**src/rtl/multdiv.sv**
```systemverilog
// rtl/multdiv.sv - iterative signed multiply/divide unit beside the execute-stage ALU
//
// Purpose:
//   Runs a signed WIDTH-bit multiply (shift-add) or divide (restoring) over WIDTH
//   iterations. One shared WIDTH+1-bit adder/subtractor serves both operations.
//   Both operations work on operand magnitudes, and the sign is fixed in DONE.
//
// Ports:
//   clock          rising-edge clock
//   reset          synchronous, active-high; aborts any operation in flight
//   data_operandA  multiplicand / dividend, sampled on the start edge
//   data_operandB  multiplier / divisor, sampled on the start edge
//   ctrl_MULT      start pulse for A*B (wins if ctrl_DIV is also high)
//   ctrl_DIV       start pulse for A/B
//   data_result    low product word or quotient, held between operations
//   data_exception overflow / divide-by-zero, held between operations
//   data_resultRDY one-cycle completion strobe

module multdiv #(
  parameter int WIDTH = 32
) (
  input  logic             clock,
  input  logic             reset,
  input  logic [WIDTH-1:0] data_operandA,
  input  logic [WIDTH-1:0] data_operandB,
  input  logic             ctrl_MULT,
  input  logic             ctrl_DIV,
  output logic [WIDTH-1:0] data_result,
  output logic             data_exception,
  output logic             data_resultRDY
);

  localparam int CW = $clog2(WIDTH);

  typedef enum logic [1:0] {IDLE, BUSY, DONE} state_t;

  state_t state, state_next;

  logic             start, start_div;
  logic             load, step, finish;
  logic [CW-1:0]    count;
  logic             op_div, neg, div_zero;
  // hi:lo is the product (mult) or remainder:quotient (div); m is the fixed addend
  logic [WIDTH-1:0] hi, lo, m;
  logic [WIDTH-1:0] abs_a, abs_b;
  logic [WIDTH:0]   add_a, add_b, add_sum, mul_sum;
  logic [2*WIDTH-1:0] prod_signed;
  logic [WIDTH-1:0] quot_signed;
  logic [WIDTH-1:0] fix_result;
  logic             fix_exc;

  assign start     = ctrl_MULT | ctrl_DIV;
  assign start_div = ctrl_DIV & ~ctrl_MULT;

  // Magnitudes stay unsigned WIDTH bits, so -2^(WIDTH-1) becomes 2^(WIDTH-1) exactly
  assign abs_a = data_operandA[WIDTH-1] ? -data_operandA : data_operandA;
  assign abs_b = data_operandB[WIDTH-1] ? -data_operandB : data_operandB;

  // Shared adder: mult adds m to the upper half. Div subtracts m from the
  // remainder shifted left with the next dividend bit.
  always_comb begin
    add_a   = op_div ? {hi, lo[WIDTH-1]} : {1'b0, hi};
    add_b   = op_div ? ~{1'b0, m} : {1'b0, m};
    add_sum = add_a + add_b + (WIDTH+1)'(op_div);
    mul_sum = lo[0] ? add_sum : {1'b0, hi};
  end

  // Sign fix and exception evaluation, consumed only in DONE
  always_comb begin
    prod_signed = neg ? -{hi, lo} : {hi, lo};
    quot_signed = neg ? -lo : lo;
    fix_result  = '0;
    fix_exc     = 1'b0;
    if (op_div) begin
      if (div_zero) begin
        fix_result = '0;
        fix_exc    = 1'b1;
      end else begin
        fix_result = quot_signed;
        // a positive quotient of 2^(WIDTH-1) only arises from -2^(WIDTH-1) / -1
        fix_exc    = ~neg & lo[WIDTH-1];
      end
    end else begin
      fix_result = prod_signed[WIDTH-1:0];
      fix_exc    = ~((&prod_signed[2*WIDTH-1:WIDTH-1]) | ~(|prod_signed[2*WIDTH-1:WIDTH-1]));
    end
  end

  // FSM: state register
  always_ff @(posedge clock) begin
    if (reset) state <= IDLE;
    else       state <= state_next;
  end

  // FSM: next state (a start pulse restarts from any state)
  always_comb begin
    state_next = state;
    if (start) begin
      state_next = BUSY;
    end else begin
      case (state)
        IDLE:    state_next = IDLE;
        BUSY:    state_next = (count == CW'(WIDTH-1)) ? DONE : BUSY;
        DONE:    state_next = IDLE;
        default: state_next = IDLE;
      endcase
    end
  end

  // FSM: control outputs
  always_comb begin
    load   = start;
    step   = (state == BUSY) & ~start;
    finish = (state == DONE) & ~start;
  end

  // Datapath and result registers
  always_ff @(posedge clock) begin
    if (reset) begin
      count          <= '0;
      op_div         <= 1'b0;
      neg            <= 1'b0;
      div_zero       <= 1'b0;
      hi             <= '0;
      lo             <= '0;
      m              <= '0;
      data_result    <= '0;
      data_exception <= 1'b0;
      data_resultRDY <= 1'b0;
    end else begin
      data_resultRDY <= 1'b0;
      if (load) begin
        count    <= '0;
        op_div   <= start_div;
        neg      <= data_operandA[WIDTH-1] ^ data_operandB[WIDTH-1];
        div_zero <= start_div & (data_operandB == '0);
        hi       <= '0;
        lo       <= start_div ? abs_a : abs_b;
        m        <= start_div ? abs_b : abs_a;
      end else if (step) begin
        count <= count + CW'(1);
        if (op_div) begin
          if (!add_sum[WIDTH]) begin
            hi <= add_sum[WIDTH-1:0];
            lo <= {lo[WIDTH-2:0], 1'b1};
          end else begin
            hi <= add_a[WIDTH-1:0];
            lo <= {lo[WIDTH-2:0], 1'b0};
          end
        end else begin
          hi <= mul_sum[WIDTH:1];
          lo <= {mul_sum[0], lo[WIDTH-1:1]};
        end
      end else if (finish) begin
        data_result    <= fix_result;
        data_exception <= fix_exc;
        data_resultRDY <= 1'b1;
      end
    end
  end

endmodule

```
**config.mk**
```make
export PLATFORM = asap7
export DESIGN_NAME = multdiv
export DESIGN_NICKNAME = d
export VERILOG_FILES = /design/src/rtl/multdiv.sv
export SDC_FILE = /design/constraint.sdc
export NUM_CORES = 1
export LEC_CHECK = 0
export ABC_AREA = 1
export BUFFER_PORTS_ARGS = -buffer_cell BUFx2_ASAP7_75t_R
export CORE_UTILIZATION = 49
export CORNER = TC
export DETAILED_ROUTE_END_ITERATION = 10
export PLACE_DENSITY_LB_ADDON = 0.15
export SETUP_SLACK_MARGIN = 2.0
export SYNTH_ARGS = -nofsm -noshare
export SYNTH_HDL_FRONTEND = slang
export SYNTH_SLANG_ARGS = --single-unit
export TNS_END_PERCENT = 50
```
**constraint.sdc**
```tcl
# times in ps, capacitances in fF
create_clock -name clock -period 460 [get_ports clock]
set_input_delay 23 -clock clock [delete_from_list [all_inputs] [get_ports clock]]
set_output_delay 23 -clock clock [all_outputs]
set_load 2 [all_outputs]
```
# ---- Yosys cells after proc, flatten, opt, wreduce, memory -nomap -nowiden
# Cells that the tools add are included.
dict set report classes {
  n_eq_ne 3
  n_reduce_logical 8
  bitwise 16
  mux 23
  addsub 7
}
# cell n
set op_table {}
lappend op_table {{2-to-1 mux 32 bit} 12}
lappend op_table {{2-to-1 mux 33 bit} 3}
lappend op_table {{negation 32 bit} 3}
lappend op_table {{2-to-1 mux 64 bit} 1}
lappend op_table {{negation 64 bit} 1}
lappend op_table {{adder 33 x 1 -> 33 bit} 1}
lappend op_table {{adder 33 bit} 1}
lappend op_table {{inverter 32 -> 33 bit} 1}
lappend op_table {{AND reduction 33 bit} 1}
lappend op_table {{OR reduction 33 bit} 1}
lappend op_table {{logical NOT 32 bit} 1}
lappend op_table {{inverter 1 bit} 7}
lappend op_table {{2-to-1 mux 1 bit} 6}
lappend op_table {{OR reduction 3 bit} 2}
lappend op_table {{adder 5 x 1 -> 5 bit, second input constant} 1}
lappend op_table {{AND 1 bit} 5}
lappend op_table {{equality test 5 bit, second input constant} 1}
lappend op_table {{AND reduction 3 bit} 1}
lappend op_table {{equality test 2 x 1 -> 1 bit, second input constant} 1}
lappend op_table {{equality test 2 bit, second input constant} 1}
lappend op_table {{2-to-1 mux 2 bit} 1}
lappend op_table {{OR 1 bit} 2}
lappend op_table {{nonzero test 2 bit} 1}
lappend op_table {{OR reduction 2 bit} 1}
lappend op_table {{XOR 1 bit} 1}
dict set report totals {
  output_inout_bits 34
  register_bits 140
  input_bits 68
  word_cells 69
}

# ---- Logic depth before layout (Yosys ltp)
# Gate-level depths: netlist (run 1).
dict set report depth {
  depth_word 8
  ltp_mapped 20
}

# ---- Least setup slack after synthesis (run 1)
# OpenSTA, ideal clock, no wires.
dict set report synth_path {
  path_type {register to register}
  start {register op_div}
  end {register hi[10]}
  path_slack_ps -5.9
  setup_ps 20.6
  path_stages_with_launch 20
  t_arrival_ps 445.2
  cell_sequence {DFFHQNx1 BUFx6f BUFx12f BUFx12f BUFx4f NOR2x1 NOR2x1 AOI21x1 FAx1 AOI21x1 OAI21x1 NOR2x1 OAI21x1 AOI21x1 NOR3x1 NOR2x1 BUFx4f AOI21x1 NAND2x1 AOI21x1}
}
dict set report synth_via {
  elab_chain_len 5
  elab_cells_between_ends 7
  cone_classes {add/sub (2); mux (5)}
}
# item line
set synth_rtl {}
lappend synth_rtl {{start, declared} 42} ;# logic op_div, neg, div_zero;
lappend synth_rtl {{start signal, assigned} 134} ;# op_div <= start_div;
lappend synth_rtl {{2-to-1 mux 33 bit (on tied branches)} {62, 63}}
lappend synth_rtl {{adder 33 bit} 64} ;# add_sum = add_a + add_b + (WIDTH+1)'(op_div);
lappend synth_rtl {{adder 33 x 1 -> 33 bit} 64}
lappend synth_rtl {{2-to-1 mux 33 bit or 2-to-1 mux 32 bit (tied branches)} {65, 143}}
lappend synth_rtl {{2-to-1 mux 32 bit (*)} 142} ;# if (op_div) begin
lappend synth_rtl {{end signal, assigned} 144} ;# hi <= add_sum[WIDTH-1:0];
lappend synth_rtl {{end signal, assigned} 147} ;# hi <= add_a[WIDTH-1:0];
lappend synth_rtl {{end signal, assigned} 151} ;# hi <= mul_sum[WIDTH:1];
lappend synth_rtl {{end, declared} 44} ;# logic [WIDTH-1:0] hi, lo, m;
# Every way passes the cells marked *; elsewhere a longest branch is shown, timed or not.
# A chain may end at the register's enable or synchronous reset.

# ---- Worst setup path after layout (run 1)
dict set report layout_path {
  start {register op_div}
  end {register hi[3]}
}
# Same word-level chain as after synthesis.

==> reports/metrics.yaml, run 1 <==
synth-seq-cells: 140
wl_m2_um: 2727
p_sw_uw: 547.2
maxSlewViolCount: 0
gp_congestion: 0.6421
syn_nets: 2537
synth_xor_area_frac: 0.1069
htree_levels: 4
wl_m3_um: 3774
p_sw_frac: 0.3626
ys_seq_area_frac: 0.1544
top_layer: "M7"
intPower_uw: 961.5
cts.sinks: 140
worstPathArrival_ps: 540
power_mw: 1.509
yosys-top-cells-count: "NAND2x1 (409), INVx1 (320), NOR2x1 (318)"
slew_headroom: 0.3294
skew_ps: 9.465
final_hold_viol_count: 0
synth_top_area_frac: 0.1544
p_per_area_nw_per_um2: 4954
startpoint_type: "flop"
syn2layout_area_growth_pct: 15.20
peakVddDrop_v: 0.003366
core_area_um2: 531.7
rsz0062_at_grt: "yes"
drtPass1Iterations: 5
hold_path.class: "input pin to flop"
yosysWarnings: 1
hpwlAfterDp_um: 6051
worst_slack_ps: -15.13
grt_max_degree: 66
worstHoldPathCells: 3
synthAdderAreaFrac: 0.001268
synth.most_common_cell: "NAND2x1"
grt_pass1_vias: 19470
wl_um: 7262
rr_worst_depth: 16
p_comb_frac: 0.388
grt_usage: 0.1352
synth_largest_area_cell: "DFFHQNx1"
drt_iter0_drc: 327
viasPerCell: 7.283
cts.path.max_buffers: 2
worstMarginPinSlew_ps: 214.6
tritoncts: "done"
grt_pass1_wl_um: 10700
cp.required_ps: 525
synth.area.top_cells: "DFFHQNx1 (15%), NAND2x1 (14%), AOI21x1 (12%)"
clkLatencyLatePin_ps: 84
min_from: "ctrl_DIV"
n_antenna_cell: 0
cap_violations: 0
post-route-min-period_ps: 475.1
clk_pin_slew_ps: 16
synth_compound_area_frac: 0.3106
die_area_um2: 636.5
nFillCells: 3006
synthSimpleGateAreaFrac: 0.3252
synth_top_flop_cell: "DFFHQNx1"
ant_nets: 0
synth_comb_area_leader: "simple AND/OR/NAND/NOR gates"
num_vias: 21540
place_worst_setup_slack_ps: -9.897
crit_type: "flop to flop"
cp-end-kind: "flop"
dieWidth_um: 25.23
r2r_start: "op_div"
clockRootBuffer: "BUFx8"
io_buffers: 101
reg2reg_to: "hi[3]"
dr_wl_m4_um: 603
layout.nets: 2843
fin_crit_sh: 1.033
status: "finished with violations"
wl_per_cell_um: 2.456
fin_tns_setup_ps: -342.3
row_count: 85
final_layout_size_suffix_gt1_frac: 0.3204
grt-ovfl-total: 0
synthArstFlopShare: 0
power.leakage_nw: 290.1
synthDistinctLibCells: 44
ios: 102
fmax_mhz: 2105
avgSynthCellArea_um2: 0.1071
syn_inst: 2468
cts_buffers: 17
cp_max_fo: 8
post-route-drc-count: 0
setup_viol: 32
design_area_um2: 304.6
initial_core_util: 0.4973
p_clk_frac: 0.339
min_to: "op_div"
placed_area_um2: 285.0
violations: "setup timing"
die_y_um: 25.23
synth_area_um2: 264.4
rrSetupSlack_ps: -15
pwr-share-seq: 0.273
## how the worst max path moves through the flow
stage,from,depth (start not counted),endpoint
3_5_place_dp,op_div,16,hi[3]
5_1_grt,op_div,18,hi[3]
2_1_floorplan,op_div,19,hi[4]
4_1_cts,op_div,16,hi[20]
3_3_place_gp,op_div,16,hi[3]
6_report,op_div,16,hi[3]
## critical path: stages, from the launching register on
cell and delay, ps:
DFFHQNx3 90, BUFx6f 33, BUFx4f 22, XOR2x2 35, AO21x1 30, NAND2x1 23, NOR2x2 20, NAND2x2 19
NOR2x2 18, NAND2x2 16, AOI21x1 17, NOR3x1 26, NOR2x2 28, BUFx6f 31, AOI21x1 16, NAND2x1 13
AOI21x1 13
## registers in the layout, indices dropped and copies added (netlist names), 2 cells and up
| name | cells |
|---|---|
| hi | 32 |
| lo | 32 |
| state | 2 |
| data_result | 32 |
| count | 5 |
| m | 32 |
## per-layer routing
metal / vias to the layer above / GRT usage
M2: 11830 / 0.3003
M3: 1059 / 0.2926
M7: - / 0.0008743
M4: 117 / 0.02962
M6: 2 / 0
M1: 8523 / -
M5: 2 / 0.02753
## cell type report
cell class / instances / area, um^2 / share of cell area
clock buffers: 25 / 6.911 / 0.02269
clock inverters: 7 / 1.137 / 0.003734
inverters: 325 / 14.54 / 0.04773
multi-input cells: 1866 / 198.3 / 0.6510
flip-flops and latches: 140 / 40.85 / 0.1341
well taps: 170 / 4.957 / 0.01628
repair buffers: 424 / 37.89 / 0.1244
## power groups by stage
| stage | sequential [mW] | combinational (mW) | clock (mW) |
|---|---|---|---|
| after CTS | 0.411 | 0.567 | 0.512 |
| after global routing | 0.412 | 0.607 | 0.524 |
| after floorplan | 0.405 | 0.461 | 0 |
| after global placement | 0.421 | 0.551 | 0 |
| final | 0.412 | 0.586 | 0.511 |
| after detailed placement | 0.421 | 0.554 | 0 |
## stage by stage
stage / hold slack, ps / util / instances
floorplan: 42.15 / - / 2468
global placement: 57.26 / 0.5360 / 2823
detailed placement: 57.57 / 0.5360 / 2823
CTS: 0.5308 / 0.5607 / 2912
global route: 2.490 / 0.5729 / 2957
finish: 3.606 / 0.5729 / 2957
## repair_timing
action | in CTS | in global routing
pin swaps | 5 | 26
resized for setup | 14 | 59
endpoints found under the hold margin | 38 | 0
cloned | 0 | 7
setup buffers | 5 | 38
endpoints found under the setup margin | 32 | 33
hold buffers | 52 | 0
## logic make-up (layout without fill, tap and decap cells)
kind of cell | after synthesis | count (layout)
fa+ha+maj | 2 | 2
compound gates | 746 | 746
buf+inv | 462 | 781
flops | 140 | 140
simple gates | 942 | 942
xor+xnor | 176 | 176
## cells in the final DEF (no fill, tap or decap), drive strengths merged, types with 3 or more instances in the layout
cell type | Yosys | layout
NOR3 | 23 | 23
OAI21 | 137 | 137
AO22 | 33 | 33
AO221 | 3 | 3
OR3 | 13 | 13
OR4 | 5 | 5
AOI21 | 264 | 264
DFFHQN | 140 | 140
AND2 | 99 | 99
OR2 | 5 | 5
AOI22 | 8 | 8
XOR2 | 146 | 146
BUF | 137 | 449
NAND2 | 416 | 416
OA21 | 83 | 83
NAND3 | 10 | 10
INV | 325 | 330
OA211 | 5 | 5
AND4 | 6 | 6
AO21 | 183 | 183
NOR2 | 327 | 327
XNOR2 | 30 | 30
AND3 | 35 | 35
AOI211 | 7 | 7
AO32 | 19 | 19
Note: power is estimated with default switching activity, not from simulation.
==> run 2, diff against run 1 <==
==> constraint.sdc (replaced) <==
# times in ps, capacitances in fF
create_clock -name clock -period 460 [get_ports clock]
set_input_delay 138 -clock clock [delete_from_list [all_inputs] [get_ports clock]]
set_output_delay 138 -clock clock [all_outputs]
set_load 2 [all_outputs]
==> run 2 against run 1 <==
Net effect: the flow still finishes with violations (setup timing); global-route usage barely moved; clock-buffer cell count is 1 higher; register-to-register slack about the same; clock power rose by 6.7%; critical path type unchanged; highest routed layer is now M5.
==> reports/metrics.yaml, run 2 (synthesis results as in run 1) <==
cts.path.max_buffers: 2
peakVddDrop_v: 0.003726
worstHoldPathCells: 1
io_buffers: 101
nFillCells: 3078
htree_levels: 4
drtPass1Iterations: 5
worst_slack_ps: -15.24
die_area_um2: 636.5
slew_headroom: 0.2309
grt_max_degree: 66
n_antenna_cell: 0
dieWidth_um: 25.23
cts.sinks: 140
power_mw: 1.527
rrSetupSlack_ps: -15
min_to: "count[1]"
cap_violations: 0
path_delay_family: "buffers and inverters"
fmax_mhz: 2104
hold_ws_ps: 58.29
hpwlAfterDp_um: 6079
most-common-layout-cells: "NAND2x1 (403), NOR2x1 (312), INVx1 (309), AOI21x1 (264), BUFx3 (219)"
crit_chain: "BUFx12f -> BUFx6f -> XOR2x2 -> XNOR2x2 -> NOR2x2 -> BUFx6f -> AOI21x1 -> OAI21x1 -> AOI21x1 -> AOI21x1 -> NOR2x2 -> BUFx6f -> AOI21x1 -> NAND2x1 -> AOI21x1"
layout.nets: 2774
post-route-min-period_ps: 475.2
setup_viol: 33
mostFrequentLayoutCell: "NAND2x1"
die_y_um: 25.23
place_worst_setup_slack_ps: -8.512
cp.required_ps: 524
reg2reg_to: "hi[3]"
tritoncts: "done"
cp-end-kind: "flop"
wl_per_cell_um: 2.487
wl_um: 7183
crit_top_cell: "AOI21x1"
cp_max_fo: 9
worstPathArrival_ps: 539
hold_buffers: 0
post-route-drc-count: 0
ios: 102
gp_congestion: 0.6340
crit_buf_inv: 4
core_area_um2: 531.7
r2r_start: "op_div"
final_layout_size_suffix_gt1_frac: 0.2958
syn2layout_area_growth_pct: 12.94
grt_pass1_vias: 19410
row_count: 85
skew_ps: 10.98
num_vias: 21240
final_hold_viol_count: 0
maxSlewViolCount: 0
viasPerCell: 7.354
ant_nets: 0
seq_area_um2: 40.85
rsz0062_at_grt: "yes"
crit_type: "flop to flop"
fin_crit_sh: 1.033
min_from: "count[1]"
multiInputGateArea_um2: 197.4
hold_path.class: "flop to flop"
slowest_stage: "DFFHQNx3"
startpoint_type: "flop"
worstMarginPinSlew_ps: 246.1
cp_slowest_stage_delay_ps: 83
violations: "setup timing"
status: "finished with violations"
cts_buffers: 17
clockRootBuffer: "BUFx8"
grt_pass1_wl_um: 10690
clk_pin_slew_ps: 14
drt_iter0_drc: 245
rr_worst_depth: 15
grt-ovfl-total: 0
initial_core_util: 0.4973
grt_usage: 0.1353
power.leakage_nw: 282.1
p_per_area_nw_per_um2: 5114
clkLatencyLatePin_ps: 86
## run 2: cell types whose count changed in the layout (fill, tap and decap cells not counted), sizes merged
| cell | delta |
|---|---|
| BUF | -68 |
| INV | -1 |
## run 2: stage by stage
stage | cell area [um^2] | TNS [ps] | instances | utilization
finish | 298.6 | -359.4 | 2888 | 0.5617
global route | 298.6 | -741.4 | 2888 | 0.5617
CTS | 296.1 | -58.61 | 2876 | 0.5570
detailed placement | 286.6 | -101.5 | 2838 | 0.5390
global placement | 286.6 | -17.68 | 2838 | 0.5390
floorplan | 264.7 | -26.29 | 2468 | -
## run 2: worst max-delay path by stage
stage,start,endpoint,slack [ps],cells after the start
2_1_floorplan,op_div,hi[4],-2,19
3_3_place_gp,op_div,hi[24],-3,18
3_5_place_dp,op_div,hi[24],-9,18
4_1_cts,op_div,hi[28],-4,18
5_1_grt,op_div,hi[26],-28,16
6_report,op_div,hi[3],-15,15
## run 2: what timing repair did
| action | in CTS | in global routing |
|---|---|---|
| cloned | 1 | 0 |
| endpoints found under the setup margin | 31 | 33 |
| setup buffers | 5 | 12 |
| pin swaps | 6 | 27 |
| hold endpoints to repair | 0 | 0 |
| resized for setup | 12 | 26 |
## run 2: layout make-up
| class | count | area share |
|---|---|---|
| multi-input combinational | 1866 | 0.6611 |
| sequential | 140 | 0.1368 |
| timing repair buffer | 355 | 0.1081 |
| inverter | 325 | 0.04848 |
| clock buffer | 26 | 0.02539 |
| tap | 170 | 0.01660 |
| clock inverter | 6 | 0.003467 |
## run 2: power by group
group | internal, mW | switching [mW]
clock | 0.359 | 0.186
sequential | 0.383 | 0.0283
combinational | 0.244 | 0.326
## run 2: worst reg2reg max path: stages, from the launching register on
cell and delay [ps]:
DFFHQNx3 83, BUFx12f 29, BUFx6f 37, XOR2x2 44, XNOR2x2 45, NOR2x2 17, BUFx6f 21, AOI21x1 13
OAI21x1 20, AOI21x1 22, AOI21x1 25, NOR2x2 29, BUFx6f 33, AOI21x1 17, NAND2x1 12, AOI21x1 12
## run 2: routing by layer
layer	track usage	wire [um]	up-vias
M1	-	-	8384
M2	0.2973	2637	11570
M3	0.2914	3685	1156
M4	0.03282	660	132
M5	0.03086	199	0
M6	0	0	0
M7	0	0	-
==> run 3, diff against run 2 <==
--- a/config.mk
+++ b/config.mk
@@ -12,6 +12,7 @@
 export DETAILED_ROUTE_END_ITERATION = 10
 export PLACE_DENSITY_LB_ADDON = 0.15
 export SETUP_SLACK_MARGIN = 2.0
+export SKIP_LAST_GASP = 1
 export SYNTH_ARGS = -nofsm -noshare
 export SYNTH_HDL_FRONTEND = slang
 export SYNTH_SLANG_ARGS = --single-unit
==> run 3 against run 2 <==
Net effect: the flow still finishes with violations (setup timing); total power hardly changed; sequential power barely moved; critical path depth unchanged; clock power barely moved; global-route usage about the same; wire length barely moved; core utilization about the same; clock skew is 0.16 ps higher.
==> reports/metrics.yaml, run 3 (synthesis results as in run 1) <==
rsz0062_at_grt: "yes"
htree_levels: 4
slew_headroom: 0.3040
row_count: 85
hold_buffers: 0
hpwlAfterDp_um: 6079
clk_pin_slew_ps: 14
io_buffers: 101
clockRootBuffer: "BUFx8"
layout.nets: 2774
pwr-share-seq: 0.269
grt_pass1_vias: 19410
p_per_area_nw_per_um2: 5114
cts.sinks: 140
clkLatencyLatePin_ps: 86
initial_core_util: 0.4973
dieWidth_um: 25.23
cts.path.max_buffers: 2
most-common-layout-cells: "NAND2x1 (404), NOR2x1 (313), INVx1 (309), AOI21x1 (264), BUFx3 (219)"
p_comb_frac: 0.373
gp_congestion: 0.6340
viasPerCell: 7.316
worstMarginPinSlew_ps: 222.7
die_area_um2: 636.5
violations: "setup timing"
cap_violations: 0
post-route-min-period_ps: 475.5
fin_util: 0.5614
drtPass1Iterations: 4
cp.required_ps: 524
peakVddDrop_v: 0.003732
p_clk_frac: 0.357
mostFrequentLayoutCell: "NAND2x1"
fin_tns_setup_ps: -349.5
fin_crit_sh: 1.034
maxSlewViolCount: 0
worst_slack_ps: -15.55
status: "finished with violations"
skew_ps: 11.14
cp_max_fo: 9
n_antenna_cell: 0
cp-end-kind: "flop"
ios: 102
ant_nets: 0
grt_max_degree: 66
grt-ovfl-total: 0
drt_iter0_drc: 244
p_sw_uw: 540.6
wl_um: 7182
tritoncts: "done"
post-route-drc-count: 0
p_sw_frac: 0.3541
num_vias: 21130
die_y_um: 25.23
wl_per_cell_um: 2.487
power.leakage_nw: 282.0
core_area_um2: 531.7
fmax_mhz: 2103
final_hold_viol_count: 0
place_worst_setup_slack_ps: -8.512
worstPathArrival_ps: 540
syn2layout_area_growth_pct: 12.90
grt_pass1_wl_um: 10690
setup_viol: 33
startpoint_type: "flop"
final_layout_size_suffix_gt1_frac: 0.2951
crit_type: "flop to flop"
grt_usage: 0.1353
cts_buffers: 17
intPower_uw: 985.6
hold_path.class: "flop to flop"
[run 3: final timing paths]
check / slack, ps / from / endpoint / cells past startpoint
max: -16 / op_div / hi[3] / 15
max reg2reg: -16 / op_div / hi[3] / 15
min reg2reg: 58 / count[1] / count[1] / 1
min: 58 / count[1] / count[1] / 1
[run 3: timing repair]
| item | in CTS | in global routing |
|---|---|---|
| setup buffers | 5 | 12 |
| endpoints found under the setup margin | 31 | 33 |
| pin swaps | 5 | 27 |
| cloned | 1 | 0 |
| resized for setup | 12 | 24 |
[run 3: final cells by class]
type / count / area (um^2)
clock buffer: 26 / 7.582
fill: 3078 / 233.2
clock inverter: 6 / 1.035
sequential: 140 / 40.85
multi-input combinational: 1866 / 197.3
timing repair buffer: 355 / 32.29
inverter: 325 / 14.48
tap: 170 / 4.957
[run 3: power by group through the flow]
stage                     sequential (mW)  clock [mW]  combinational, mW
final                               0.411       0.545              0.570
after detailed placement            0.421           0              0.558
after floorplan                     0.405           0              0.461
after CTS                           0.411       0.547              0.562
after global placement              0.421           0              0.554
after global routing                0.412       0.559              0.591
[run 3: stage by stage]
stage                     cell area, um^2  total power, mW  cells  hold slack (ps)
after floorplan                     264.7           0.8661   2468            55.20
after global placement              286.6           0.9749   2838            57.24
after detailed placement            286.6           0.9787   2838            58.04
after CTS                           296.1            1.519   2876            58.20
after global routing                298.5            1.562   2888            60.76
final                               298.5            1.526   2888            58.29
[run 3: routing by layer]
metal | global-route usage | routed length (um) | up-vias
M7 | 0 | 0 | -
M4 | 0.03282 | 642 | 132
M5 | 0.03086 | 201 | 0
M3 | 0.2914 | 3690 | 1101
M1 | - | - | 8384
M2 | 0.2973 | 2646 | 11510
M6 | 0 | 0 | 0
[run 3: worst max-delay path, stage by stage, from the launching register on]
cell and delay [ps]:
DFFHQNx3 82, BUFx12f 29, BUFx6f 30, XOR2x2 44
XNOR2x2 44, NOR2x2 17, BUFx6f 20, AOI21x1 12
OAI21x1 20, AOI21x1 22, AOI21x1 25, NOR2x2 29
BUFx6f 31, AOI21x1 15, NAND2x1 12, AOI21x1 12
